==> config.mk <==
export PLATFORM = asap7
export DESIGN_NAME = mult_dot_accumulator
export DESIGN_NICKNAME = d
export VERILOG_FILES = /design/src/rtl/mult_pkg.sv /design/src/rtl/mult_dot_accumulator.sv
export SDC_FILE = /design/constraint.sdc
export NUM_CORES = 1
export LEC_CHECK = 0
export BUFFER_PORTS_ARGS = -buffer_cell BUFx4_ASAP7_75t_R
export CAP_MARGIN = 40
export CELL_PAD_IN_SITES_DETAIL_PLACEMENT = 0
export CELL_PAD_IN_SITES_GLOBAL_PLACEMENT = 1
export CORE_UTILIZATION = 48
export CORNER = TC
export DETAILED_ROUTE_END_ITERATION = 10
export PLACE_DENSITY_LB_ADDON = 0.1
export SETUP_SLACK_MARGIN = 15.0
export SLEW_MARGIN = 10
export SYNTH_ARGS = -nofsm -noshare
export SYNTH_HDL_FRONTEND = slang
export SYNTH_SLANG_ARGS = --single-unit
==> constraint.sdc <==
# times in ps, capacitances in fF
create_clock -name clk -period 540 [get_ports clk]
set_input_delay 27 -clock clk [delete_from_list [all_inputs] [get_ports clk]]
set_output_delay 27 -clock clk [all_outputs]
set_load 2 [all_outputs]
==> src/rtl/mult_pkg.sv <==
// Shared types and helpers for the multiplier / dot-product accumulator slice.
// sat_add turns a one-bit-wider raw sum into a saturated value plus an overflow flag.
package mult_pkg;

  localparam int PROD_W_DEF = 16;

  // Widest accumulator sat_add supports; instantiating modules must keep ACC_W below this.
  localparam int SAT_MAX_W = 48;

  typedef enum logic {
    ACCUM = 1'b0,
    FULL  = 1'b1
  } state_t;

  typedef struct packed {
    logic                 ovf;
    logic [SAT_MAX_W-1:0] val;
  } sat_t;

  localparam logic [SAT_MAX_W:0] SAT_ONE = {{SAT_MAX_W{1'b0}}, 1'b1};

  // sum holds an (acc_w+1)-bit raw sum, zero-extended; bit acc_w is the carry.
  function automatic sat_t sat_add(input logic [SAT_MAX_W:0] sum, input int unsigned acc_w);
    sat_t                 r;
    logic [SAT_MAX_W-1:0] mask;
    mask  = SAT_MAX_W'((SAT_ONE << acc_w) - SAT_ONE);
    r.ovf = |((sum >> acc_w) & SAT_ONE);
    r.val = r.ovf ? mask : (sum[SAT_MAX_W-1:0] & mask);
    return r;
  endfunction

endpackage

==> src/rtl/mult_dot_accumulator.sv <==
// Sums VEC_LEN consecutive products into a saturating dot product offered on valid/ready.
// One vector may be parked in the accumulator (FULL) while the output register waits.
module mult_dot_accumulator
  import mult_pkg::*;
#(
  parameter int PROD_W  = PROD_W_DEF,
  parameter int ACC_W   = 18,
  parameter int VEC_LEN = 4
) (
  input  logic              clk,
  input  logic              rst_n,
  input  logic              prod_vld,
  input  logic [PROD_W-1:0] prod,
  input  logic              clear,
  output logic [ACC_W-1:0]  sum_out,
  output logic              sum_ovf,
  output logic              sum_valid,
  input  logic              sum_ready,
  output logic              busy,
  output logic              drop,
  output state_t            state_dbg
);

  localparam int CNT_W = $clog2(VEC_LEN);
  localparam logic [CNT_W-1:0] CNT_LAST = CNT_W'(VEC_LEN - 1);

  // Output handshake: a sum transfers on a cycle where sum_valid & sum_ready are both high;
  // sum_out/sum_ovf hold steady while sum_valid is high and sum_ready is low.

  state_t             state_q, state_d;
  logic [ACC_W-1:0]   acc_q, acc_d;
  logic [CNT_W-1:0]   cnt_q, cnt_d;
  logic               ovf_q, ovf_d;
  logic               load_new;
  logic               load_park;
  logic               accept;
  logic               slot_free;
  logic [ACC_W:0]     add_sum;
  sat_t               sat_res;
  logic [ACC_W-1:0]   sat_val;
  logic               sat_ovf;
  logic               unused_sat_hi;

  assign add_sum       = {1'b0, acc_q} + (ACC_W + 1)'(prod);
  assign sat_res       = sat_add((SAT_MAX_W + 1)'(add_sum), ACC_W);
  assign sat_val       = sat_res.val[ACC_W-1:0];
  assign sat_ovf       = ovf_q | sat_res.ovf;
  // Bits above ACC_W are zero by construction of the saturation mask.
  assign unused_sat_hi = ^sat_res.val[SAT_MAX_W-1:ACC_W];

  assign accept    = sum_valid & sum_ready;
  assign slot_free = ~sum_valid | sum_ready;

  always_comb begin
    state_d   = state_q;
    acc_d     = acc_q;
    cnt_d     = cnt_q;
    ovf_d     = ovf_q;
    load_new  = 1'b0;
    load_park = 1'b0;
    drop      = 1'b0;
    if (clear) begin
      acc_d   = '0;
      cnt_d   = '0;
      ovf_d   = 1'b0;
      state_d = ACCUM;
    end else begin
      case (state_q)
        ACCUM: begin
          if (prod_vld) begin
            if (cnt_q != CNT_LAST) begin
              acc_d = sat_val;
              ovf_d = sat_ovf;
              cnt_d = cnt_q + 1'b1;
            end else if (slot_free) begin
              load_new = 1'b1;
              acc_d    = '0;
              cnt_d    = '0;
              ovf_d    = 1'b0;
            end else begin
              // Completed sum waits in acc until the output register frees up.
              acc_d   = sat_val;
              ovf_d   = sat_ovf;
              state_d = FULL;
            end
          end
        end
        FULL: begin
          drop = prod_vld;
          if (accept) begin
            load_park = 1'b1;
            acc_d     = '0;
            cnt_d     = '0;
            ovf_d     = 1'b0;
            state_d   = ACCUM;
          end
        end
        default: state_d = ACCUM;
      endcase
    end
  end

  always_ff @(posedge clk or negedge rst_n) begin
    if (!rst_n) begin
      state_q <= ACCUM;
      acc_q   <= '0;
      cnt_q   <= '0;
      ovf_q   <= 1'b0;
    end else begin
      state_q <= state_d;
      acc_q   <= acc_d;
      cnt_q   <= cnt_d;
      ovf_q   <= ovf_d;
    end
  end

  always_ff @(posedge clk or negedge rst_n) begin
    if (!rst_n) begin
      sum_out   <= '0;
      sum_ovf   <= 1'b0;
      sum_valid <= 1'b0;
    end else if (load_new) begin
      sum_out   <= sat_val;
      sum_ovf   <= sat_ovf;
      sum_valid <= 1'b1;
    end else if (load_park) begin
      sum_out   <= acc_q;
      sum_ovf   <= ovf_q;
      sum_valid <= 1'b1;
    end else if (accept) begin
      sum_valid <= 1'b0;
    end
  end

  assign busy      = (state_q == FULL) | (cnt_q != '0);
  assign state_dbg = state_q;

endmodule

# Word level (Yosys, flattened, before mapping)
# Cells that the tools add are included.
[op_classes]
add_sub_neg = 2
eq_ne = 4
mux = 41
n_bitwise = 6
reduce_logical = 5
[op_table]
columns = ["cell", "n"]
rows = [
  ["$mux W18", 8],
  ["$pmux W18 S2", 1],
  ["$mux W1", 24],
  ["$add A18 B16 Y19", 1],
  ["$mux W2", 5],
  ["$ne A4 B4 Y1 const B", 1],
  ["$pmux W1 S2", 2],
  ["$pmux W2 S2", 1],
  ["$reduce_bool A2 Y1", 2],
  ["$ne A3 B2 Y1 const B", 1],
  ["$ne A3 B3 Y1 const B", 1],
  ["$or A1 B1 Y1", 3],
  ["$reduce_and A3 Y1", 1],
  ["$reduce_bool A3 Y1", 1],
  ["$add A2 B1 Y2 const B", 1],
  ["$ne A2 B2 Y1 const B", 1],
  ["$not A1 Y1", 2],
  ["$reduce_and A2 Y1", 1],
  ["$and A1 B1 Y1", 1],
]
[word_totals]
ff_bits = 42
input_bits = 21
word_cells = 65

# Depth between registers and ports, before layout
# Gate-level depths: netlist (run 1).
[logic_depth]
word_depth = 8
mapped_depth = 12
mapped_depth_nobuf = 10

# Least setup slack after synthesis (run 1)
# OpenSTA, ideal clock, no wires.
[synth_timing]
path_type = "reg2reg"
startpoint = "register acc_q[0]"
endpoint = "register acc_q[11]"
t_arrival_ps = 391.0
required_time_ps = 531.5
path_slack_ps = 140.5
path_stages_with_launch = 13
path_buffers = 2
synth_period_minus_slack_ps = 399.5
cell_sequence = "DFFASRHQNx1 INVx1 NAND2x1 FAx1 OR2x2 AO221x1 AO21x1 AO32x1 OA21x2 BUFx6f BUFx12f AND2x4 OR4x1"
[synth_between]
elab_chain_len = 7
[synth_lines]
columns = ["element", "line", "rtl"]
rows = [
  ["from (decl)", "mult_dot_accumulator.sv:31", "logic [ACC_W-1:0] acc_q, acc_d;"],
  ["from (signal assigned)", "mult_dot_accumulator.sv:106", "acc_q <= '0;"],
  ["from (signal assigned)", "mult_dot_accumulator.sv:111", "acc_q <= acc_d;"],
  ["$add A18 B16 Y19 *", "mult_dot_accumulator.sv:44", "assign add_sum = {1'b0, acc_q} + (ACC_W + 1)'(prod);"],
  ["$mux W18 *", "mult_pkg.sv:28", "r.val = r.ovf ? mask : (sum[SAT_MAX_W-1:0] & mask);"],
  ["$mux W18", "mult_dot_accumulator.sv:75", "end else if (slot_free) begin"],
  ["$mux W18 *", "mult_dot_accumulator.sv:71", "if (cnt_q != CNT_LAST) begin"],
  ["$mux W18 *", "mult_dot_accumulator.sv:70", "if (prod_vld) begin"],
  ["$pmux W18 S2 *", "mult_dot_accumulator.sv:68", "case (state_q)"],
  ["$mux W18 *", "mult_dot_accumulator.sv:62", "if (clear) begin"],
]
# Every way passes the cells marked *; elsewhere a longest branch is shown, timed or not. The select of a mux whose other input is x is not followed.
# A chain may end at the register's enable or synchronous reset.

# Worst setup path after layout (run 1)
[layout_timing]
startpoint = "register acc_q[0]"
endpoint = "register sum_out[16]"
[layout_between]
elab_chain_len = 3
[layout_lines]
columns = ["element", "line", "rtl"]
rows = [
  ["$add A18 B16 Y19", "mult_dot_accumulator.sv:44", ""],
  ["$mux W18", "mult_pkg.sv:28", ""],
  ["$mux W18", "mult_dot_accumulator.sv:122", "end else if (load_new) begin"],
  ["to (signal assigned)", "mult_dot_accumulator.sv:123", "sum_out <= sat_val;"],
  ["to (signal assigned)", "mult_dot_accumulator.sv:127", "sum_out <= acc_q;"],
  ["to (decl)", "mult_dot_accumulator.sv:15", "output logic [ACC_W-1:0] sum_out,"],
]
# No other way between the ends.

==> results of run 1 <==
-- critical path, delay by kind of cell, from the launching register on --
kind,cells,cell delay (ps)
and+or+nand+nor,2,57
DFF,1,77
adders and majority gates,1,31
buffers and inverters,1,22
AOI/OAI and AO/OA,6,252
-- how the worst min path moves through the flow --
stage / slack (ps) / endpoint / startpoint
after floorplan: 6 / acc_q[0]$_DFFE_PN0P_ / rst_n
after global placement: 50 / acc_q[13]$_DFFE_PN0P_ / rst_n
after detailed placement: 52 / sum_out[14]$_DFFE_PN0P_ / rst_n
after CTS: 9 / state_dbg$_DFF_PN0_ / clear
after global routing: 8 / state_dbg$_DFF_PN0_ / clear
final: 10 / state_dbg$_DFF_PN0_ / clear
-- area by class of cell --
class / count / area [um2]
sequential: 42 / 15.9
clock buffer: 6 / 0.539
multi-input combinational: 298 / 33.4
fill: 641 / 46.1
tie: 42 / 1.84
timing repair buffer: 52 / 5.21
clock inverter: 1 / 0.0729
tap: 76 / 2.22
inverter: 52 / 2.27
-- routing by layer --
metal | vias up | GRT usage | share of wire
M7 | - | 0 | 0
M6 | 0 | 0 | 0
M5 | 0 | 0.0205 | 0.027
M4 | 28 | 0.0193 | 0.082
M3 | 212 | 0.192 | 0.49
M2 | 2262 | 0.216 | 0.40
M1 | 1552 | - | -
-- sequential cells by signal (all words and copies together) (netlist names) --
name	count
acc_q	18
cnt_q	2
sum_valid	1
state_dbg	1
sum_ovf	1
sum_out	18
ovf_q	1
-- report_power, final --
part / switching (mW) / total, mW / internal, mW
sequential: 0.0186 / 0.128 / 0.109
combinational: 0.0979 / 0.213 / 0.115
clock: 0.0322 / 0.0487 / 0.0165
total: 0.149 / 0.390 / 0.241
-- cells in the final DEF (no fill, tap or decap), types with 3 or more instances in the layout --
master / Yosys / layout
XNOR2x2: 20 / 20
NAND2x1: 16 / 16
AOI22x1: 3 / 3
OR3x1: 19 / 19
OR2x2: 12 / 12
BUFx4: 0 / 43
AND4x1: 4 / 4
AOI21x1: 14 / 14
OR4x1: 5 / 5
AND3x1: 20 / 20
TIEHIx1: 1 / 42
BUFx2: 16 / 11
AO22x1: 10 / 10
OA21x2: 18 / 18
INVx1: 52 / 52
DFFASRHQNx1: 42 / 42
OAI21x1: 11 / 11
OA31x2: 8 / 8
NOR3x1: 3 / 3
AND2x2: 46 / 46
NOR2x1: 15 / 15
OA211x2: 11 / 11
XOR2x2: 3 / 3
AO32x1: 9 / 9
AO21x1: 24 / 24
OAI22x1: 11 / 11
-- logic make-up after synthesis --
kind of cell    after synthesis  share of synthesized area
compound gates              129                      0.303
xor+xnor                     24                     0.0725
fa+ha+maj                     2                    0.00630
buf+inv                      71                     0.0739
flops                        42                      0.299
other cells                   1                   0.000821
simple gates                143                      0.244
-- metrics by stage --
stage | cell area, um2 | power [mW] | hold WS [ps] | cells
finish | 61.4 | 0.390 | 9.78 | 569
global route | 61.4 | 0.404 | 8.10 | 569
CTS | 61.4 | 0.391 | 9.29 | 569
detailed placement | 60.4 | 0.344 | 52.2 | 556
global placement | 60.1 | 0.342 | 50.3 | 554
floorplan | 55.1 | 0.288 | 5.84 | 453
==> metrics.md, run 1 <==
| Metric | Value |
|---|---|
| Status | `finished clean` |
| GRT Total Usage | `0.0921` |
| Biggest area consumer among synthesized cells | `DFFASRHQNx1` |
| Via/cell ratio | `7.12` |
| Global-route wire length before repair | `1810 um` |
| Crit share post-route | `0.826` |
| CORE AREA | `107 um2` |
| Crit path launch | `acc_q[0]$_DFFE_PN0P_` |
| CTS tree | `built` |
| Worst clock skew | `6.29 ps` |
| WL final | `1170 um` |
| Number of synthesized register bits | `42` |
| Vias in the first global route | `3,770` |
| Slowest CP cell | `DFFASRHQNx1` |
| CTS Hold Bufs | `6` |
| Clock Pin Slew Worst Setup and Hold Paths | `43 ps` |
| Fmax | `2240 MHz` |
| VDD IR-drop max | `0.00277 V` |
| Setup tns final | `0 ps` |
| Synth Cell Area | `53.3 um2` |
| Hold Path Cell Cnt | `3` |
| Crit Reg-Reg Startpoint | `acc_q[0]$_DFFE_PN0P_` |
| Max-slew headroom | `0.319` |
| Antenna Cells | `0` |
| Final setup viols | `0` |
| HP Class | `input pin to flip-flop` |
| Largest cells by area after synthesis | `DFFASRHQNx1 30%, AND2x2 7.6%, XNOR2x2 6.0%` |
| Most numerous cell in the Yosys netlist | `INVx1` |
| Gate Count Post-Synth | `412` |
| Tmin final | `446 ps` |
| Max Cap Viol | `0` |
| Predominant post-synthesis flop cell | `DFFASRHQNx1` |
| Worst Setup Start Kind | `flip-flop` |
| Post-synth top area share | `0.299` |
| CP Cell Sequence | `INVx1 > NAND2x1 > FAx1 > OR2x2 > AO221x1 > AO21x1 > AO32x1 > OA21x2 > OA33x2 > OA221x2` |
| Top-Level Pins | `44` |
| M2 Routed Length | `462 um` |
| Leakage | `47.3 nW` |
| Die Width | `12.5 um` |
| Required @ worst endpoint | `595 ps` |
| Crit path capture type | `flip-flop` |
| Number of buffers created by CTS | `5` |
| Seq/Total Area, Yosys | `0.299` |
| Least-Margin Pin Slew | `218 ps` |
| Starting Density | `0.496` |
| Max incr delay on CP | `77 ps` |
| DR WL M3 | `574 um` |
| Routed vias | `4,054` |
| Clock Latency Late Sink | `58 ps` |
| Post-DP HPWL | `860 um` |
| Syn avg cell area | `0.129 um2` |
| CP endpoint | `sum_out[16]$_DFFE_PN0P_` |
| H-tree level count | `2` |
| Reg2reg setup slack | `94 ps` |
| Gpl congestion | `0.525` |
| Fin worst setup slack | `93.8 ps` |
| Final core utilization | `0.571` |
| Std cell rows | `38` |
| WL per Instance | `2.05 um` |
| Drt initial violations | `86` |
| CTS root buf | `BUFx2` |
| R2R depth | `10` |
| DRT Pass-1 Iters | `4` |
| Clk sinks | `42` |
| Number of port buffers | `43` |
| Layout cell share with drive strength beyond 1 | `0.379` |
| Grt total ovfl | `0` |
| Final nets | `515` |
| Post-CTS sizing | `0` |
| Hold Fails Final Rpt | `0` |
| Yosys warns | `1` |
| Synth cell count leaders | `52 x INVx1, 46 x AND2x2, 42 x DFFASRHQNx1` |
| Antenna viol nets, final | `0` |
| Residual DRC count | `0` |
| Largest net degree at the start of global routing | `42` |
| P&R area growth vs syn | `15.3%` |
| Die area | `157 um2` |
| Post-synth ARST share | `1.00` |
| Setup bufs post-CTS | `0` |
| Pre-CTS WS | `105 ps` |
| RSZ-0062 raised after global routing | `no` |
| Worst path arrival time | `501 ps` |
| Height of the die | `12.5 um` |
| R2R Path End | `sum_out[16]$_DFFE_PN0P_` |
| Post-synthesis cell type count | `40` |
| CTS max path bufs | `2` |
| Max Slew Vio Count | `0` |
| Crit Path Max Fanout | `18` |
| M4 WL | `96 um` |
| Pwr/cell area | `6340 nW/um2` |
| Worst Setup Path Type | `flip-flop to flip-flop` |
No activity file was read; power rests on OpenSTA's default activity.
==> inputs of run 2 (changes only) <==
==> constraint.sdc (replaced) <==
# times in ps, capacitances in fF
create_clock -name clk -period 430 [get_ports clk]
set_input_delay 21.5 -clock clk [delete_from_list [all_inputs] [get_ports clk]]
set_output_delay 21.5 -clock clk [all_outputs]
set_load 2 [all_outputs]
==> run 2 against run 1 <==
Net effect: combinational power up 27%; first-iteration DRC count unchanged; register-to-register slack got worse by 61 ps; clock-buffer cell count grew 1; wire length is 0.26% lower; non-clock buffer count up 7; maximum frequency up 12%; sequential share of layout area decreased by 0.35 points; total power up 29%; die area unchanged; critical path depth unchanged; highest routed layer unchanged.
==> metrics.md, run 2 (synthesis results as in run 1) <==
| Metric | Value |
|---|---|
| Status | `finished clean` |
| Max Slew Vio Count | `0 (unchanged)` |
| Height of the die | `12.5 um (unchanged)` |
| Least-Margin Pin Slew | `209 ps (-9.01 ps)` |
| Clk sinks | `42 (unchanged)` |
| Layout cell share with drive strength beyond 1 | `0.389 (+0.00991)` |
| Starting Density | `0.496 (unchanged)` |
| Worst path arrival time | `448 ps (-54 ps)` |
| Fmax | `2520 MHz (+12%)` |
| DRT Pass-1 Iters | `4 (unchanged)` |
| Slowest CP cell | `DFFASRHQNx1` |
| CTS max path bufs | `2 (unchanged)` |
| HP Class | `input pin to flip-flop` |
| Grt total ovfl | `0 (unchanged)` |
| WL per Instance | `2.01 um (-1.6%)` |
| Number of buffers created by CTS | `5 (unchanged)` |
| P_sw | `0.188 mW (+27%)` |
| M4 WL | `87 um (-9.4%)` |
| Highest metal used | `M5` |
| Required @ worst endpoint | `480 ps (-115 ps)` |
| Via/cell ratio | `7.14 (+0.15%)` |
| WP buf/inv | `1 (unchanged)` |
| Final cell area excluding filler cells | `62.3 um2 (+1.4%)` |
| Die area | `157 um2 (unchanged)` |
| Cell family with most CP delay | `compound AO/OA/AOI/OAI gates` |
| Antenna viol nets, final | `0 (unchanged)` |
| Pwr Total | `0.502 mW (+29%)` |
| Net Sw Frac | `0.375 (-0.00662)` |
| P&R area growth vs syn | `16.9%` |
| Crit share post-route | `0.925 (+0.0985)` |
| Leakage | `49.2 nW (+3.8%)` |
| Antenna Cells | `0 (unchanged)` |
| Combinational power share | `0.537 (-0.009)` |
| M2 Routed Length | `479 um (+3.7%)` |
| WL final | `1160 um (-0.26%)` |
| VDD IR-drop max | `0.00356 V (+29%)` |
| Max incr delay on CP | `68 ps (-10 ps)` |
| CTS tree | `built` |
| H-tree level count | `2 (unchanged)` |
| Gpl congestion | `0.545 (+3.7%)` |
| Tmin final | `398 ps (-48.5 ps)` |
| Top-Level Pins | `44 (unchanged)` |
| Worst Setup Path Type | `flip-flop to flip-flop` |
| DR WL M3 | `566 um (-1.4%)` |
| Clock Latency Late Sink | `59 ps (about the same)` |
| Std cell rows | `38 (unchanged)` |
| Final setup viols | `0 (unchanged)` |
| Worst clock skew | `7.89 ps (+1.61 ps)` |
| Final nets | `522 (+1.4%)` |
| Die Width | `12.5 um (unchanged)` |
| Post-DP HPWL | `854 um (-0.67%)` |
| Global-route wire length before repair | `1870 um (+3.3%)` |
| Dpl cell area | `60.6 um2 (+0.34%)` |
| Vias in the first global route | `3,816 (+1.2%)` |
| Commonest cells after routing, fill and taps aside | `52 x INVx1, 46 x AND2x2, 43 x BUFx4, 42 x DFFASRHQNx1, 42 x TIEHIx1` |
| Setup tns final | `0 ps (unchanged)` |
| Int Power | `0.313 mW (+30%)` |
| Largest net degree at the start of global routing | `43 (+2.4%)` |
| Max-slew headroom | `0.347 (+0.0282)` |
| CTS root buf | `BUFx2` |
| Clk pwr share | `0.143 (+0.018)` |
| Commonest non-fill, non-tap cell in the layout | `INVx1` |
| GRT Total Usage | `0.0936 (+0.00150)` |
| RSZ-0062 raised after global routing | `no` |
| Seq pwr share | `0.320 (-0.009)` |
| Crit path capture type | `flip-flop` |
| CP Cell Sequence | `INVx1 > NAND2x1 > FAx1 > AND2x2 > AO221x1 > AO21x1 > AO32x1 > OAI21x1 > OA31x2 > OAI22x1` |
| CORE AREA | `107 um2 (unchanged)` |
| Top Registers | `acc_q: 18 flops, sum_out: 18 flops, cnt_q: 2 flops` |
| Max Cap Viol | `0 (unchanged)` |
| Routed vias | `4,117 (+1.6%)` |
| Crit Path Max Fanout | `12 (-6)` |
| Hold Fails Final Rpt | `0 (unchanged)` |
| Worst Setup Start Kind | `flip-flop` |
| Residual DRC count | `0 (unchanged)` |
| Pwr/cell area | `8060 nW/um2 (+27%)` |
| Drt initial violations | `86 (unchanged)` |
| Clock Pin Slew Worst Setup and Hold Paths | `45 ps (+2 ps)` |
| Number of port buffers | `43 (unchanged)` |
[run 2: cell count changes in the layout (fill, tap and decap cells not counted), sizes merged]
cell	previous run	this run
BUF	58	66
[run 2: worst paths after layout]
kind / from / to / slack, ps / cells after the start
max: acc_q[0]$_DFFE_PN0P_ / acc_q[12]$_DFFE_PN0P_ / 32 / 10
max reg2reg: acc_q[0]$_DFFE_PN0P_ / acc_q[12]$_DFFE_PN0P_ / 32 / 10
max in group asynchronous: rst_n / acc_q[2]$_DFFE_PN0P_ / 350 / 3
min in group asynchronous: rst_n / sum_out[13]$_DFFE_PN0P_ / 27 / 3
min: prod[0] / acc_q[0]$_DFFE_PN0P_ / 10 / 4
min reg2reg: sum_ovf$_DFFE_PN0P_ / sum_ovf$_DFFE_PN0P_ / 57 / 1
[run 2: per-layer routing]
metal  vias up  GRT usage
M2        2310      0.231
M7           -          0
M4          29     0.0195
M5           0     0.0223
M3         212      0.184
M6           0          0
M1        1566          -
[run 2: stage by stage]
step,instances,setup WS (ps),util,hold WS [ps]
2_1_floorplan,453,30.5,-,0.337
3_3_place_gp,559,28.3,0.564,43.9
3_5_place_dp,559,21.8,0.564,46.4
4_1_cts,572,19.5,0.575,1.39
5_1_grt,577,18.7,0.579,5.42
6_report,577,32.4,0.579,9.64
[run 2: area by class of cell]
class | count | area [um2]
Clock buffer | 7 | 0.744
Clock inverter | 1 | 0.0875
Fill cell | 627 | 45.2
Inverter | 52 | 2.27
Multi-Input combinational cell | 298 | 33.4
Sequential cell | 42 | 15.9
Tap cell | 76 | 2.22
Tie cell | 42 | 1.84
Timing Repair Buffer | 59 | 5.82
[run 2: power by group through the flow]
stage,combinational [mW],sequential [mW],clock (mW)
2_1_floorplan,0.202,0.160,0
3_3_place_gp,0.267,0.164,0
3_5_place_dp,0.269,0.164,0
4_1_cts,0.271,0.160,0.0726
5_1_grt,0.284,0.162,0.0762
6_report,0.270,0.160,0.0716
[run 2: timing repair]
item	in CTS	in global routing
setup endpoints to repair	0	8
setup buffers	0	4
resized for setup	0	0
hold buffers	5	1
hold endpoints to repair	45	1
[run 2: worst reg2reg max path: stages, from the launching register on]
cell and delay [ps]:
DFFASRHQNx1 68, INVx1 18, NAND2x1 23, FAx1 31, AND2x2 30, AO221x1 36, AO21x1 28, AO32x1 39
OAI21x1 54, OA31x2 49, OAI22x1 13
